<file path="src/rtl/inst_fetch_unit_pkg.sv">
// Shared types for the instruction-fetch path: instruction word, response
// record and the NOP returned for faulting fetches.
package typePack;
  typedef logic [31:0] instruction_t;

  localparam instruction_t NOP_INST = 32'h0000_0013;

  typedef struct packed {
    instruction_t inst;
    logic [31:0]  pc;
    logic         fault;
  } fetch_rsp_t;

  localparam fetch_rsp_t RSP_RESET = '{inst: NOP_INST, pc: 32'h0, fault: 1'b0};
endpackage

</file>
<file path="src/rtl/inst_fetch_unit_rsp_fifo.sv">
// DEPTH-entry response FIFO. The head is read straight from storage, so the
// response fields are registered and hold steady until popped.
module rsp_fifo
  import typePack::*;
#(
  parameter int DEPTH = 2,
  parameter int CNT_W = $clog2(DEPTH + 1)
) (
  input  logic             gclk,
  input  logic             grst_n,
  input  logic             push,
  input  logic             pop,
  input  logic             clear,
  input  fetch_rsp_t       din,
  output logic [CNT_W-1:0] occ,
  output fetch_rsp_t       head
);
  localparam int PTR_W = (DEPTH > 1) ? $clog2(DEPTH) : 1;

  fetch_rsp_t [DEPTH-1:0] mem_q, mem_d;
  logic [PTR_W-1:0]       wr_q, wr_d, rd_q, rd_d;
  logic [CNT_W-1:0]       cnt_q, cnt_d;

  function automatic logic [PTR_W-1:0] nxt(input logic [PTR_W-1:0] p);
    return (p == PTR_W'(DEPTH - 1)) ? '0 : p + 1'b1;
  endfunction

  always_comb begin
    mem_d = mem_q;
    wr_d  = wr_q;
    rd_d  = rd_q;
    cnt_d = cnt_q;
    if (clear) begin
      wr_d  = '0;
      rd_d  = '0;
      cnt_d = '0;
    end else begin
      if (push) begin
        mem_d[wr_q] = din;
        wr_d        = nxt(wr_q);
      end
      if (pop) rd_d = nxt(rd_q);
      // push and pop together leave the count alone, even when full
      case ({push, pop})
        2'b10:   cnt_d = cnt_q + 1'b1;
        2'b01:   cnt_d = cnt_q - 1'b1;
        default: cnt_d = cnt_q;
      endcase
    end
  end

  always_ff @(posedge gclk or negedge grst_n) begin
    if (!grst_n) begin
      for (int i = 0; i < DEPTH; i++) mem_q[i] <= RSP_RESET;
      wr_q  <= '0;
      rd_q  <= '0;
      cnt_q <= '0;
    end else begin
      mem_q <= mem_d;
      wr_q  <= wr_d;
      rd_q  <= rd_d;
      cnt_q <= cnt_d;
    end
  end

  assign occ  = cnt_q;
  assign head = mem_q[rd_q];
endmodule

</file>
<file path="src/rtl/inst_fetch_unit.sv">
// Fetch responder: legality check, one-deep in-flight stage tagged with an
// epoch, credit-based request acceptance and an in-order response FIFO.
module inst_fetch_unit
  import typePack::*;
#(
  parameter int ADDR_W = 10,
  parameter int DEPTH  = 2
) (
  input  logic              CLOCK,
  input  logic              RESET_N,
  input  logic              REQ_VALID,
  input  logic [31:0]       REQ_PC,
  output logic              REQ_READY,
  input  logic              FLUSH,
  output logic              RSP_VALID,
  input  logic              RSP_READY,
  output logic [31:0]       RSP_INST,
  output logic [31:0]       RSP_PC,
  output logic              RSP_FAULT,
  output logic              MEM_EN,
  output logic [ADDR_W-1:0] MEM_ADDR,
  input  logic [31:0]       MEM_RDATA
);
  localparam int CNT_W = $clog2(DEPTH + 1);

  logic              inf_vld_q, inf_vld_d;
  logic [31:0]       inf_pc_q, inf_pc_d;
  logic              inf_fault_q, inf_fault_d;
  logic              inf_epoch_q, inf_epoch_d;
  logic              epoch_q, epoch_d;

  logic              legal, accept, push, pop;
  logic [CNT_W-1:0]  occ;
  logic [CNT_W:0]    credits;
  fetch_rsp_t        push_rsp, head;

  assign legal   = (REQ_PC[1:0] == 2'b00) && (REQ_PC[31:ADDR_W+2] == '0);
  assign credits = {1'b0, occ} + (CNT_W + 1)'(inf_vld_q);

  assign RSP_VALID = (occ != '0) && !FLUSH;
  assign pop       = RSP_VALID && RSP_READY;
  // a pop this cycle frees a slot, so a full unit can still take a request
  assign REQ_READY = RESET_N && !FLUSH &&
                     ((credits < (CNT_W + 1)'(DEPTH)) ||
                      ((credits == (CNT_W + 1)'(DEPTH)) && pop));
  assign accept    = REQ_VALID && REQ_READY;

  assign MEM_EN   = accept && legal;
  assign MEM_ADDR = MEM_EN ? REQ_PC[ADDR_W+1:2] : '0;

  // stale reads (older epoch) or reads landing on a flush edge never enter the FIFO
  assign push = inf_vld_q && (inf_epoch_q == epoch_q) && !FLUSH;

  always_comb begin
    push_rsp       = RSP_RESET;
    push_rsp.inst  = inf_fault_q ? NOP_INST : MEM_RDATA;
    push_rsp.pc    = inf_pc_q;
    push_rsp.fault = inf_fault_q;
  end

  always_comb begin
    epoch_d     = epoch_q ^ FLUSH;
    inf_vld_d   = accept;
    inf_pc_d    = inf_pc_q;
    inf_fault_d = inf_fault_q;
    inf_epoch_d = inf_epoch_q;
    if (accept) begin
      inf_pc_d    = REQ_PC;
      inf_fault_d = !legal;
      inf_epoch_d = epoch_q;
    end
  end

  always_ff @(posedge CLOCK or negedge RESET_N) begin
    if (!RESET_N) begin
      inf_vld_q   <= 1'b0;
      inf_pc_q    <= '0;
      inf_fault_q <= 1'b0;
      inf_epoch_q <= 1'b0;
      epoch_q     <= 1'b0;
    end else begin
      inf_vld_q   <= inf_vld_d;
      inf_pc_q    <= inf_pc_d;
      inf_fault_q <= inf_fault_d;
      inf_epoch_q <= inf_epoch_d;
      epoch_q     <= epoch_d;
    end
  end

  rsp_fifo #(.DEPTH(DEPTH), .CNT_W(CNT_W)) u_rsp_fifo (
    .gclk   (CLOCK),
    .grst_n (RESET_N),
    .push   (push),
    .pop    (pop),
    .clear  (FLUSH),
    .din    (push_rsp),
    .occ    (occ),
    .head   (head)
  );

  assign RSP_INST  = head.inst;
  assign RSP_PC    = head.pc;
  assign RSP_FAULT = head.fault;
endmodule
</file>
<file path="config.mk">
export PLATFORM = asap7
export DESIGN_NAME = inst_fetch_unit
export DESIGN_NICKNAME = d
export VERILOG_FILES = /design/src/rtl/inst_fetch_unit_pkg.sv /design/src/rtl/inst_fetch_unit_rsp_fifo.sv /design/src/rtl/inst_fetch_unit.sv
export SDC_FILE = /design/constraint.sdc
export NUM_CORES = 1
export LEC_CHECK = 0
export BUFFER_PORTS_ARGS = -buffer_cell BUFx2_ASAP7_75t_R
export CORE_UTILIZATION = 62
export CORNER = BC
export CTS_CLUSTER_SIZE = 8
export DETAILED_ROUTE_END_ITERATION = 10
export PLACE_DENSITY = 0.86
export SYNTH_ARGS = -nofsm -noshare
export SYNTH_HDL_FRONTEND = slang
export SYNTH_SLANG_ARGS = --single-unit
</file>
<file path="constraint.sdc">
# times in ps, capacitances in fF
create_clock -name CLOCK -period 530 [get_ports CLOCK]
set_clock_uncertainty 10 [all_clocks]
set_input_delay 53 -clock CLOCK [delete_from_list [all_inputs] [get_ports CLOCK]]
set_output_delay 53 -clock CLOCK [all_outputs]
set_load 2 [all_outputs]
</file>
# Yosys cells after proc, flatten, opt, wreduce, memory -nomap -nowiden
# Index checks and enable logic that the tools add are counted.
[op_classes] addsub=5 n_lt_le_gt_ge=4 n_eq_ne=4 muxes=15 bitwise_logic=2 n_reduce_logical=21
[ops] operator="$mux W65" count=3
[ops] operator="$bwmux W130" count=1
[ops] operator="$demux W65 S1" count=1
[ops] operator="$mux W32" count=1
[ops] operator="$logic_not A20 Y1" count=1
[ops] operator="$logic_and A1 B1 Y1" count=11
[ops] operator="$mux W10" count=1
[ops] operator="$mux W1" count=6
[ops] operator="$reduce_bool A2 Y1" count=3
[ops] operator="$lt A1 B2 Y1 const B" count=2
[ops] operator="$pmux W2 S2" count=1
[ops] operator="$add A2 B1 Y3" count=1
[ops] operator="$eq A3 B2 Y1 const B" count=1
[ops] operator="$lt A3 B2 Y1 const B" count=1
[ops] operator="$reduce_bool A3 Y1" count=1
[ops] operator="$add A1 B1 Y1 const B" count=2
[ops] operator="$add A2 B1 Y2 const B" count=1
[ops] operator="$eq A2 B1 Y1 const B" count=1
[ops] operator="$eq A2 B2 Y1 const B" count=1
[ops] operator="$logic_not A1 Y1" count=2
[ops] operator="$logic_not A2 Y1" count=1
[ops] operator="$mux W2" count=1
[ops] operator="$reduce_and A2 Y1" count=1
[ops] operator="$sub A2 B1 Y2 const B" count=1
[ops] operator="other kinds (5)" count=5
[word_totals] register_bits=170 input_bits=69 out_inout_bits=78 wordCells=65

# Depth between registers and ports, before layout
# Gate-level depths: netlist of the first run.
[depth] ltp_word=9 depth_mapped=7 mapped_depth_nobuf=5

# By module
# Synthesis of the first run repeated with hierarchy kept, for this count alone.
[unflattened] cells_unflattened=880 area_unflattened_um2=128.873
[by_module_without_submodules] mod="rsp_fifo" n_inst=1 cells_each=654 area_per_inst_um2=97.336 seq_area_each_um2=50.797
[by_module_without_submodules] mod="inst_fetch_unit" n_inst=1 cells_each=226 area_per_inst_um2=31.537 seq_area_each_um2=13.647

# Least setup slack after synthesis of the first run
# OpenSTA, ideal clock, no wires.
[synth_path] path_type="input to output" startpoint="input FLUSH" endpoint="output MEM_ADDR[4]" arrival_time_ps=173.7 required_ps=467.0 setup_slack_ps=293.3 cell_stages=7 path_buffers=3 cell_sequence="BUFx3 INVx2 AND3x1 BUFx3 BUFx3 AND3x1 AND2x2"
[synth_via] elab_chain_cells=9 elab_cells_between_ends=10 cone_classes="1 x mux; 9 x reduce/logical"
[synth_rtl] element="start: declaration" line_no="inst_fetch_unit.sv:14" source="input logic FLUSH,"
[synth_rtl] element="$logic_not A1 Y1 (*)" line_no="inst_fetch_unit.sv:40, inst_fetch_unit.sv:43"
[synth_rtl] element="$logic_and A1 B1 Y1" line_no="inst_fetch_unit.sv:40" source="assign RSP_VALID = (occ != '0) && !FLUSH;"
[synth_rtl] element="$logic_and A1 B1 Y1" line_no="inst_fetch_unit.sv:41" source="assign pop = RSP_VALID && RSP_READY;"
[synth_rtl] element="$logic_and A1 B1 Y1" line_no="inst_fetch_unit.sv:45" source="((credits == (CNT_W + 1)'(DEPTH)) && pop));"
[synth_rtl] element="$logic_or A1 B1 Y1" line_no="inst_fetch_unit.sv:44" source="((credits < (CNT_W + 1)'(DEPTH)) ||"
[synth_rtl] element="$logic_and A1 B1 Y1 (*)" line_no="inst_fetch_unit.sv:43" source="assign REQ_READY = RESET_N && !FLUSH &&"
[synth_rtl] element="$logic_and A1 B1 Y1 (*)" line_no="inst_fetch_unit.sv:46" source="assign accept = REQ_VALID && REQ_READY;"
[synth_rtl] element="$logic_and A1 B1 Y1 (*)" line_no="inst_fetch_unit.sv:48" source="assign MEM_EN = accept && legal;"
[synth_rtl] element="$mux W10 (*)" line_no="inst_fetch_unit.sv:49" source="assign MEM_ADDR = MEM_EN ? REQ_PC[ADDR_W+1:2] : '0;"
[synth_rtl] element="end: declaration" line_no="inst_fetch_unit.sv:21" source="output logic [ADDR_W-1:0] MEM_ADDR,"
# Mark *: on every way between the ends. The rest lies on a longest branch, timed or not.

# Worst setup path in the final report of the first run
[layout_path] startpoint="input RESET_N" endpoint="output MEM_EN"
[layout_via] elab_chain_cells=4
[layout_rtl] element="start: declaration" line_no="inst_fetch_unit.sv:10" source="input logic RESET_N,"
[layout_rtl] element="$logic_and A1 B1 Y1 (2 in a row)" line_no="inst_fetch_unit.sv:43"
[layout_rtl] element="$logic_and A1 B1 Y1" line_no="inst_fetch_unit.sv:46"
[layout_rtl] element="named net accept" line_no="inst_fetch_unit.sv:32" source="logic legal, accept, push, pop;"
[layout_rtl] element="$logic_and A1 B1 Y1" line_no="inst_fetch_unit.sv:48"
[layout_rtl] element="end: declaration" line_no="inst_fetch_unit.sv:20" source="output logic MEM_EN,"
# The timed path passes the listed nets, and every way through them passes these cells.

==> results.json, run 1 <==
{
  "status": "completed",
  "ant_nets": 0,
  "synth_area_leaders": "DFFASRHQNx1, OA21x2, NAND2x1",
  "root_buffer": "BUFx4",
  "cts.path.max_buffers": 2,
  "startpoint_type": "input port",
  "wl_per_cell_um": 1.84,
  "yosys_warnings": 1,
  "place_ws_ps": 203,
  "yosys_register_bits": 170,
  "power.density_nw_per_um2": 12100,
  "worst_slack_ps": 183,
  "grt_start_max_net_pins": 76,
  "first_iter_violations": 121,
  "internal_power_mw": 1.22,
  "finalHoldViolations": 0,
  "coreArea_um2": 199,
  "die_x_um": 16.2,
  "port_buffers": 146,
  "dp_hpwl_um": 1580,
  "netSwitchingPower_mw": 0.558,
  "finalWirelength_um": 2370,
  "initial_core_util_pct": 62.8,
  "yosys.area.top_type_share_pct": 51.7,
  "fin_tns_setup_ps": 0,
  "hold_path_class": "in2async",
  "power.sequential.fraction_pct": 40.7,
  "tightest_slew_ps": 210,
  "fin_total_pwr_mw": 1.77,
  "h-tree-depth": 4,
  "slew_viol_final": 0,
  "required_ps": 467,
  "clock_sinks": 170,
  "antenna_cells": 0,
  "grt_pass1_vias": 7834,
  "yosys.area.top_type": "DFFASRHQNx1",
  "grt_first_pass_wirelength_um": 3780,
  "track_usage_pct": 11.0,
  "io_pins": 147,
  "slew_headroom_pct": 34.2,
  "crit_fanout": 42,
  "period_needed_ps": 347,
  "avgViaCountPerCell": 6.74,
  "p_leak_nw": 72.1,
  "cp-end-kind": "output port",
  "syn_inst": 879,
  "rows": 52,
  "arrival_ps": 284,
  "clock_power_share_pct": 23.7,
  "final_nets": 1240,
  "overflow": 0,
  "first_pass_iters": 4,
  "setup_viol_count_final": 0,
  "numCtsBuffers": 17,
  "finalCritPeriodShare_pct": 65.5,
  "drc": 0,
  "drive_above_1_share_pct": 35.3,
  "yosysSeqAreaShare_pct": 51.7,
  "synth_cell_types": 28,
  "area_delta_synth_final_pct": 17.6,
  "num_vias": 8678,
  "die_y_um": 16.2,
  "die-area_um2": 262,
  "path_clk_slew_ps": 13,
  "netlist_area_um2": 125,
  "cts_tree": "built",
  "switching_share_pct": 31.5,
  "avgSynthCellArea_um2": 0.142,
  "gp_congestion": 0.557,
  "ir_drop_mv": 3.67,
  "rsz0062_at_grt": "false",
  "pwr-share-comb_pct": 35.7,
  "drv_cap": 0,
  "crit_type": "in2out",
  "clock_latency_ps": 63,
  "clock.fmax_ghz": 2.88
}
==> stage by stage <==
stage | util [%] | cell area, µm² | std cells | hold slack [ps]
2_1_floorplan | - | 132 | 1048 | 17.2
3_5_place_dp | 70.8 | 141 | 1243 | 35.7
3_3_place_gp | 70.8 | 141 | 1243 | 35.3
5_1_grt | 73.8 | 147 | 1287 | 0.0952
4_1_cts | 73.4 | 146 | 1275 | 0.798
6_report | 73.8 | 147 | 1287 | 1.01
==> state kept, by name, summed over array words and instances, names as in the netlist <==
signal            cells
u_rsp_fifo.mem_q    130
inf_pc_q             32
u_rsp_fifo.occ        2
epoch_q               1
inf_epoch_q           1
inf_fault_q           1
inf_vld_q             1
u_rsp_fifo.rd_q       1
u_rsp_fifo.wr_q       1
==> cell usage after synthesis <==
library cell    n
BUFx4f          6
OR4x1           5
NAND2x2         1
BUFx6f         12
AO21x1         72
OR5x1           2
BUFx2          35
TIEHIx1         1
OR3x1          10
OAI21x1         1
NOR3x1          1
AO21x2         21
OR2x2           1
DFFASRHQNx1   170
AND2x2         16
NOR2x1          1
AND4x1          2
BUFx3          11
INVx2           2
AO22x2          1
AOI21x1         2
INVx1         132
NAND2x1       134
XOR2x2          1
BUFx12f         1
AND3x1         65
XNOR2x2         4
OA21x2        169
==> critical path, cell delays in order <==
cell and delay (ps):
BUFx2 11, BUFx3 40, AND3x1 72, BUFx3 38
NAND2x2 10, INVx2 8, AND2x2 14, BUFx2 15
==> path summary, 6_finish.rpt <==
check,startpoint,end,slack [ps],cells past startpoint
max,RESET_N,MEM_EN,183,8
min,RESET_N,u_rsp_fifo.mem_q[51]$_DFFE_PN0P_,1,2
max reg2reg,epoch_q$_DFF_PN0_,u_rsp_fifo.mem_q[5]$_DFFE_PN0P_,216,5
min reg2reg,inf_epoch_q$_DFFE_PN0P_,inf_epoch_q$_DFFE_PN0P_,36,1
max in group asynchronous,RESET_N,u_rsp_fifo.mem_q[98]$_DFFE_PN1P_,376,3
min in group CLOCK,REQ_PC[23],inf_pc_q[23]$_DFFE_PN0P_,2,3
==> routing by layer <==
metal | track usage (%) | wire length, µm | up-vias
M1 | - | - | 3224
M2 | 25.8 | 800 | 4726
M3 | 21.9 | 1170 | 625
M4 | 3.27 | 307 | 103
M5 | 3.18 | 93 | 0
M6 | 0 | 0 | 0
M7 | 0 | 0 | -
==> kinds of logic (layout without fill, tap and decap cells) <==
group / Yosys count / count (layout) / share of synthesized area [%]
AO/OA/AOI/OAI: 266 / 266 / 21.0
XOR/XNOR: 5 / 5 / 0.643
buffers and inverters: 199 / 334 / 9.72
flip-flops: 170 / 170 / 51.7
other: 1 / 170 / 0.0351
AND/OR/NAND/NOR: 238 / 238 / 16.9
==> power by group through the flow <==
stage	clock, mW	combinational, mW	sequential [mW]
2_1_floorplan	0	0.496	0.719
3_3_place_gp	0	0.623	0.728
3_5_place_dp	0	0.629	0.730
4_1_cts	0.422	0.633	0.722
5_1_grt	0.435	0.663	0.729
6_report	0.420	0.633	0.722
==> cell type report <==
class	count	area [µm²]
repair buffers	169	12.7
clock inverters	8	0.714
tie cells	170	7.44
inverters	134	5.89
well taps	104	3.03
fillers	1066	52.0
multi-input cells	509	48.1
flip-flops and latches	170	64.4
clock buffers	23	4.33
==> layout by cell type (no fill, tap or decap), types with 2 or more instances in the layout <==
cell / n
AND2x2: 16
AND3x1: 65
AND4x1: 2
AO21x1: 72
AO21x2: 21
AOI21x1: 2
BUFx10: 16
BUFx12: 2
BUFx2: 160
BUFx3: 8
BUFx6f: 3
BUFx8: 2
DFFASRHQNx1: 170
INVx1: 132
INVx2: 2
INVx3: 2
INVx4: 3
INVx5: 3
NAND2x1: 134
OA21x2: 169
OR3x1: 10
OR4x1: 3
OR4x2: 2
OR5x1: 2
TIEHIx1: 170
XNOR2x2: 4
==> what timing repair did <==
item | 4_1_cts | 5_1_grt
hold endpoints to repair | 34 | 12
hold buffers | 1 | 12
setup buffers | 0 | 0
resized for setup | 0 | 0
Power figures use the tool's default switching activity.
==> run 2: changes to the inputs <==
--- a/config.mk
+++ b/config.mk
@@ -5,12 +5,13 @@
 export SDC_FILE = /design/constraint.sdc
 export NUM_CORES = 1
 export LEC_CHECK = 0
+export ABC_AREA = 1
 export BUFFER_PORTS_ARGS = -buffer_cell BUFx2_ASAP7_75t_R
-export CORE_UTILIZATION = 62
+export CORE_UTILIZATION = 58
 export CORNER = BC
 export CTS_CLUSTER_SIZE = 8
 export DETAILED_ROUTE_END_ITERATION = 10
-export PLACE_DENSITY = 0.86
+export PLACE_DENSITY = 0.81
 export SYNTH_ARGS = -nofsm -noshare
 export SYNTH_HDL_FRONTEND = slang
 export SYNTH_SLANG_ARGS = --single-unit
==> constraint.sdc (replaced) <==
# times in ps, capacitances in fF
create_clock -name CLOCK -period 324 [get_ports CLOCK]
set_clock_uncertainty 10 [all_clocks]
set_input_delay 32.4 -clock CLOCK [delete_from_list [all_inputs] [get_ports CLOCK]]
set_output_delay 32.4 -clock CLOCK [all_outputs]
set_load 2 [all_outputs]
==> results.json, run 2 <==
{
  "first_pass_iters": 4,
  "final_cell_mix": "BUFx2, NAND2x1, OAI21x1",
  "critPathLaunch": "u_rsp_fifo.occ[0]$_DFFE_PN0P_",
  "grt_pass1_vias": 8875,
  "numCtsBuffers": 17,
  "cp-end-kind": "output port",
  "slew_headroom_pct": 27.7,
  "dp.cells": 1281,
  "ant_nets": 0,
  "port_buffers": 146,
  "finalCritPeriodShare_pct": 95.4,
  "crit_fanout": 7,
  "path_clk_slew_ps": 15,
  "power.density_nw_per_um2": 22500,
  "avgViaCountPerCell": 6.24,
  "grt_start_max_net_pins": 105,
  "period_needed_ps": 309,
  "antenna_cells": 0,
  "first_iter_violations": 239,
  "grt_first_pass_wirelength_um": 4110,
  "synth_cell_types": 25,
  "finalHoldViolations": 0,
  "wl_per_cell_um": 1.65,
  "initial_core_util_pct": 59.0,
  "synth_area_leaders": "DFFASRHQNx1, OAI21x1, NAND2x1",
  "clock_latency_ps": 64,
  "tightest_slew_ps": 231,
  "grt.busiest_layer": "M2",
  "drv_cap": 0,
  "yosys.area.top_type": "DFFASRHQNx1",
  "status": "completed",
  "r2r-start": "epoch_q$_DFF_PN0_",
  "cts.path.max_buffers": 2,
  "cts_tree": "built",
  "area_delta_synth_final_pct": 26.4,
  "drc": 0,
  "synth_common_cells": "NAND2x1, OAI21x1, DFFASRHQNx1",
  "grt_use_m2_pct": 24.1,
  "p_leak_nw": 88.4,
  "m4_usage_pct": 3.26,
  "place_ws_ps": 64.8,
  "overflow": 0,
  "die-area_um2": 292,
  "arrival_ps": 267,
  "crit_chain": "INVx1 > AO21x1 > AOI211x1 > BUFx3 > NAND2x1 > NOR2x1 > BUFx2",
  "largest_register_ffs": 130,
  "final_nets": 1424,
  "final_common_cell": "BUFx2",
  "hold_path_class": "in2async",
  "io_pins": 147,
  "top_register": "u_rsp_fifo.mem_q",
  "setup_viol_count_final": 0,
  "startpoint_type": "flip-flop",
  "ir_drop_mv": 6.40,
  "clock_sinks": 170,
  "synthArstFlopShare_pct": 100,
  "post_cts_resized": 0,
  "m3_usage_pct": 22.7,
  "root_buffer": "BUFx4",
  "nFillCells": 1126,
  "rows": 55,
  "holdWs_ps": 1.05,
  "h-tree-depth": 4,
  "yosysSeqAreaShare_pct": 48.8,
  "worst_slack_ps": 14.8,
  "required_ps": 282,
  "drive_above_1_share_pct": 32.1,
  "gp_congestion": 0.537,
  "crit_type": "reg2out",
  "rsz0062_at_grt": "false",
  "yosys_register_bits": 170,
  "synthFlopType": "DFFASRHQNx1",
  "num_vias": 9216,
  "die_y_um": 17.1,
  "coreArea_um2": 224,
  "final_cells": 1478,
  "cp_slowest_stage_delay_ps": 56,
  "die_x_um": 17.1,
  "finalWirelength_um": 2440,
  "syn_inst": 895,
  "fin_tns_setup_ps": 0,
  "yosys_warnings": 1,
  "yosys.area.top_type_share_pct": 48.8,
  "clock.fmax_ghz": 3.23,
  "avgSynthCellArea_um2": 0.148,
  "slew_viol_final": 0,
  "yosysMostFrequentCell": "NAND2x1",
  "critical_path.slowest_cell": "DFFASRHQNx1",
  "dp_hpwl_um": 1620,
  "track_usage_pct": 10.8,
  "netlist_area_um2": 132
}
## run 2: cell types whose count changed after synthesis, sizes merged, moves of 10 or more
| cell | previous run | this run |
|---|---|---|
| AND2 | 16 | 64 |
| NOR2 | 1 | 62 |
| OR3 | 10 | 0 |
| OA21 | 169 | 0 |
| OAI21 | 1 | 171 |
| AO21 | 93 | 35 |
| AND3 | 65 | 2 |
| INV | 134 | 77 |
| NAND2 | 135 | 208 |
| AOI21 | 2 | 37 |
## run 2: logic make-up (layout without fill, tap and decap cells)
kind of cell / after synthesis / in the layout / synth area share [%]
DFF: 170 / 170 / 48.8
xor gates and xnor gates: 3 / 3 / 0.364
AOI/OAI and AO/OA: 244 / 244 / 20.8
other: 1 / 170 / 0.0331
buffers and inverters: 135 / 439 / 6.97
and+or+nand+nor: 342 / 342 / 23.0
## run 2: worst paths after layout
kind,to,slack [ps],cells after the start
worst max-delay path,MEM_ADDR[5],15,7
worst min register to register,u_rsp_fifo.mem_q[55]$_DFFE_PN0P_,27,1
worst max register to register,u_rsp_fifo.mem_q[66]$_DFFE_PN0P_,31,8
max in group asynchronous,u_rsp_fifo.mem_q[34]$_DFFE_PN1P_,108,6
worst min-delay path,u_rsp_fifo.mem_q[40]$_DFFE_PN0P_,1,5
min in group CLOCK,u_rsp_fifo.mem_q[113]$_DFFE_PN0P_,2,5
## run 2: final cells by class
cell class,count,area [µm²],share of cell area [%]
sequential,170,64.4,38.6
multi-input combinational,589,58.4,35.0
timing repair buffer,330,24.9,14.9
tie,170,7.44,4.45
clock buffer,21,4.13,2.47
inverter,77,3.40,2.03
tap,110,3.21,1.92
clock inverter,11,1.02,0.611
## run 2: timing repair
item | 4_1_cts | 5_1_grt
endpoints found under the setup margin | 6 | 0
setup buffers | 2 | 0
endpoints found under the hold margin | 105 | 1
hold buffers | 162 | 1
## run 2: through the flow
stage / area (µm²) / power, mW / utilization [%]
detailed placement: 150 / 3.04 / 66.9
finish: 167 / 3.75 / 74.6
global placement: 150 / 3.02 / 66.9
floorplan: 140 / 2.67 / -
CTS: 167 / 3.77 / 74.6
global route: 167 / 3.89 / 74.6
## run 2: worst max-delay path: cells and delay by family, from the launching register on
family	cells	cell delay, ps
buf+inv	3	70
simple gates	2	24
compound gates	2	52
flops	1	56
## run 2: power breakdown
| part | internal, mW | switching, mW |
|---|---|---|
| combinational | 0.710 | 0.852 |
| sequential | 1.25 | 0.241 |
| clock | 0.375 | 0.318 |
| total | 2.34 | 1.41 |
## run 2: layer usage
layer | vias up | routed length, µm
M1 | 3560 | -
M5 | 0 | 80
M3 | 516 | 1260
M7 | - | 0
M6 | 0 | 0
M2 | 5048 | 839
M4 | 92 | 260
==> run 3: changes to the inputs <==
--- a/config.mk
+++ b/config.mk
@@ -6,7 +6,7 @@
 export NUM_CORES = 1
 export LEC_CHECK = 0
 export ABC_AREA = 1
-export BUFFER_PORTS_ARGS = -buffer_cell BUFx2_ASAP7_75t_R
+export BUFFER_PORTS_ARGS = -buffer_cell BUFx4_ASAP7_75t_R
 export CORE_UTILIZATION = 58
 export CORNER = BC
 export CTS_CLUSTER_SIZE = 8
==> results.json, run 3 (synthesis gave the netlist of run 2 again) <==
{
  "status": "completed",
  "finalHoldViolations": 0,
  "final_common_cell": "NAND2x1",
  "largest_register_ffs": 130,
  "top_register": "u_rsp_fifo.mem_q",
  "ant_nets": 0,
  "ir_drop_mv": 8.00,
  "clock.fmax_ghz": 3.19,
  "area_delta_synth_final_pct": 26.8,
  "initial_core_util_pct": 59.0,
  "final_nets": 1372,
  "track_usage_pct": 10.3,
  "h-tree-depth": 4,
  "first_iter_violations": 111,
  "p_leak_nw": 89.1,
  "num_vias": 8826,
  "die_y_um": 17.1,
  "cp-end-kind": "output port",
  "path_delay_family": "buffers and inverters",
  "cts_tree": "built",
  "drv_cap": 0,
  "rows": 55,
  "dp_hpwl_um": 1610,
  "die-area_um2": 292,
  "antenna_cells": 0,
  "wl_per_cell_um": 1.67,
  "clock_latency_ps": 64,
  "grt_start_max_net_pins": 103,
  "worst_slack_ps": 10.7,
  "power.density_nw_per_um2": 23200,
  "crit_fanout": 17,
  "finalCritPeriodShare_pct": 96.7,
  "rsz0062_at_grt": "false",
  "crit_chain": "INVx1 > AO21x1 > AOI211x1 > BUFx10 > NAND2x1 > NOR2x1 > BUFx4",
  "period_needed_ps": 313,
  "root_buffer": "BUFx4",
  "grt_first_pass_wirelength_um": 3930,
  "path_clk_slew_ps": 14,
  "port_buffers": 146,
  "tightest_slew_ps": 232,
  "setup_viol_count_final": 0,
  "io_pins": 147,
  "required_ps": 282,
  "crit_type": "reg2out",
  "coreArea_um2": 224,
  "final_cell_mix": "NAND2x1, OAI21x1, DFFASRHQNx1, TIEHIx1, BUFx4",
  "avgViaCountPerCell": 6.19,
  "slew_viol_final": 0,
  "cts.path.max_buffers": 2,
  "drive_above_1_share_pct": 29.4,
  "place_ws_ps": 73.6,
  "fin_tns_setup_ps": 0,
  "drc": 0,
  "numCtsBuffers": 17,
  "critical_path.slowest_cell": "DFFASRHQNx1",
  "finalWirelength_um": 2390,
  "hold_path_class": "in2reg",
  "cp_slowest_stage_delay_ps": 54,
  "clock_sinks": 170,
  "arrival_ps": 271,
  "die_x_um": 17.1,
  "first_pass_iters": 3,
  "overflow": 0,
  "path_buf_inv": 3,
  "slew_headroom_pct": 27.6,
  "grt_pass1_vias": 8458,
  "startpoint_type": "flip-flop",
  "gp_congestion": 0.527
}
==> run 3: final cells by class <==
class,instances,area (µm²)
fill,1146,56.2
clock inverter,11,1.22
tie,170,7.44
multi-input combinational,589,58.4
tap,110,3.21
clock buffer,21,4.02
inverter,77,3.40
timing repair buffer,278,25.4
sequential,170,64.4
==> run 3: path summary, 6_finish.rpt <==
| check | startpoint | to | slack, ps | depth (start not counted) |
|---|---|---|---|---|
| min reg2reg | u_rsp_fifo.mem_q[45]$_DFFE_PN0P_ | u_rsp_fifo.mem_q[45]$_DFFE_PN0P_ | 27 | 1 |
| max | u_rsp_fifo.occ[0]$_DFFE_PN0P_ | MEM_ADDR[3] | 11 | 7 |
| max reg2reg | epoch_q$_DFF_PN0_ | u_rsp_fifo.mem_q[102]$_DFFE_PN1P_ | 70 | 8 |
| max in group asynchronous | RESET_N | u_rsp_fifo.mem_q[37]$_DFFE_PN1P_ | 152 | 6 |
| min | REQ_PC[1] | inf_pc_q[1]$_DFFE_PN0P_ | 2 | 5 |
| min in group asynchronous | RESET_N | u_rsp_fifo.mem_q[40]$_DFFE_PN0P_ | 6 | 5 |
==> run 3: per-stage QoR <==
| stage | utilization (%) | hold WS, ps | instances | cell area (µm²) | total power [mW] |
|---|---|---|---|---|---|
| 2_1_floorplan | - | -3.39 | 1064 | 140 | 2.67 |
| 3_3_place_gp | 68.7 | 26.8 | 1279 | 154 | 3.17 |
| 3_5_place_dp | 68.7 | 27.2 | 1279 | 154 | 3.19 |
| 4_1_cts | 74.5 | 0.570 | 1415 | 167 | 3.89 |
| 5_1_grt | 74.9 | 0.0628 | 1426 | 168 | 4.02 |
| 6_report | 74.9 | 2.25 | 1426 | 168 | 3.89 |
==> run 3: where the power goes <==
group          internal (mW)  leakage, nW  switching (mW)  total, mW
Clock                  0.366         4.56           0.321      0.687
Combinational          0.858         64.1           0.849       1.71
Sequential              1.25         20.5           0.239       1.49
==> run 3: worst min-delay path, delay by kind of cell <==
kind / cells / cell delay [ps]
simple gates: 2 / 15
buf+inv: 3 / 41
==> run 3: routing by layer <==
layer | GRT usage, % | vias to the layer above | routed length [µm]
M1 | - | 3456 | -
M2 | 23.2 | 4805 | 834
M3 | 21.4 | 484 | 1210
M4 | 3.68 | 81 | 269
M5 | 2.35 | 0 | 70
M6 | 0 | 0 | 0
M7 | 0 | - | 0
==> run 3: what timing repair did <==
| action | CTS | global route |
|---|---|---|
| hold endpoints to repair | 106 | 5 |
| hold buffers | 104 | 5 |
| endpoints found under the setup margin | 0 | 10 |
| setup buffers | 0 | 5 |
| resized for setup | 0 | 2 |
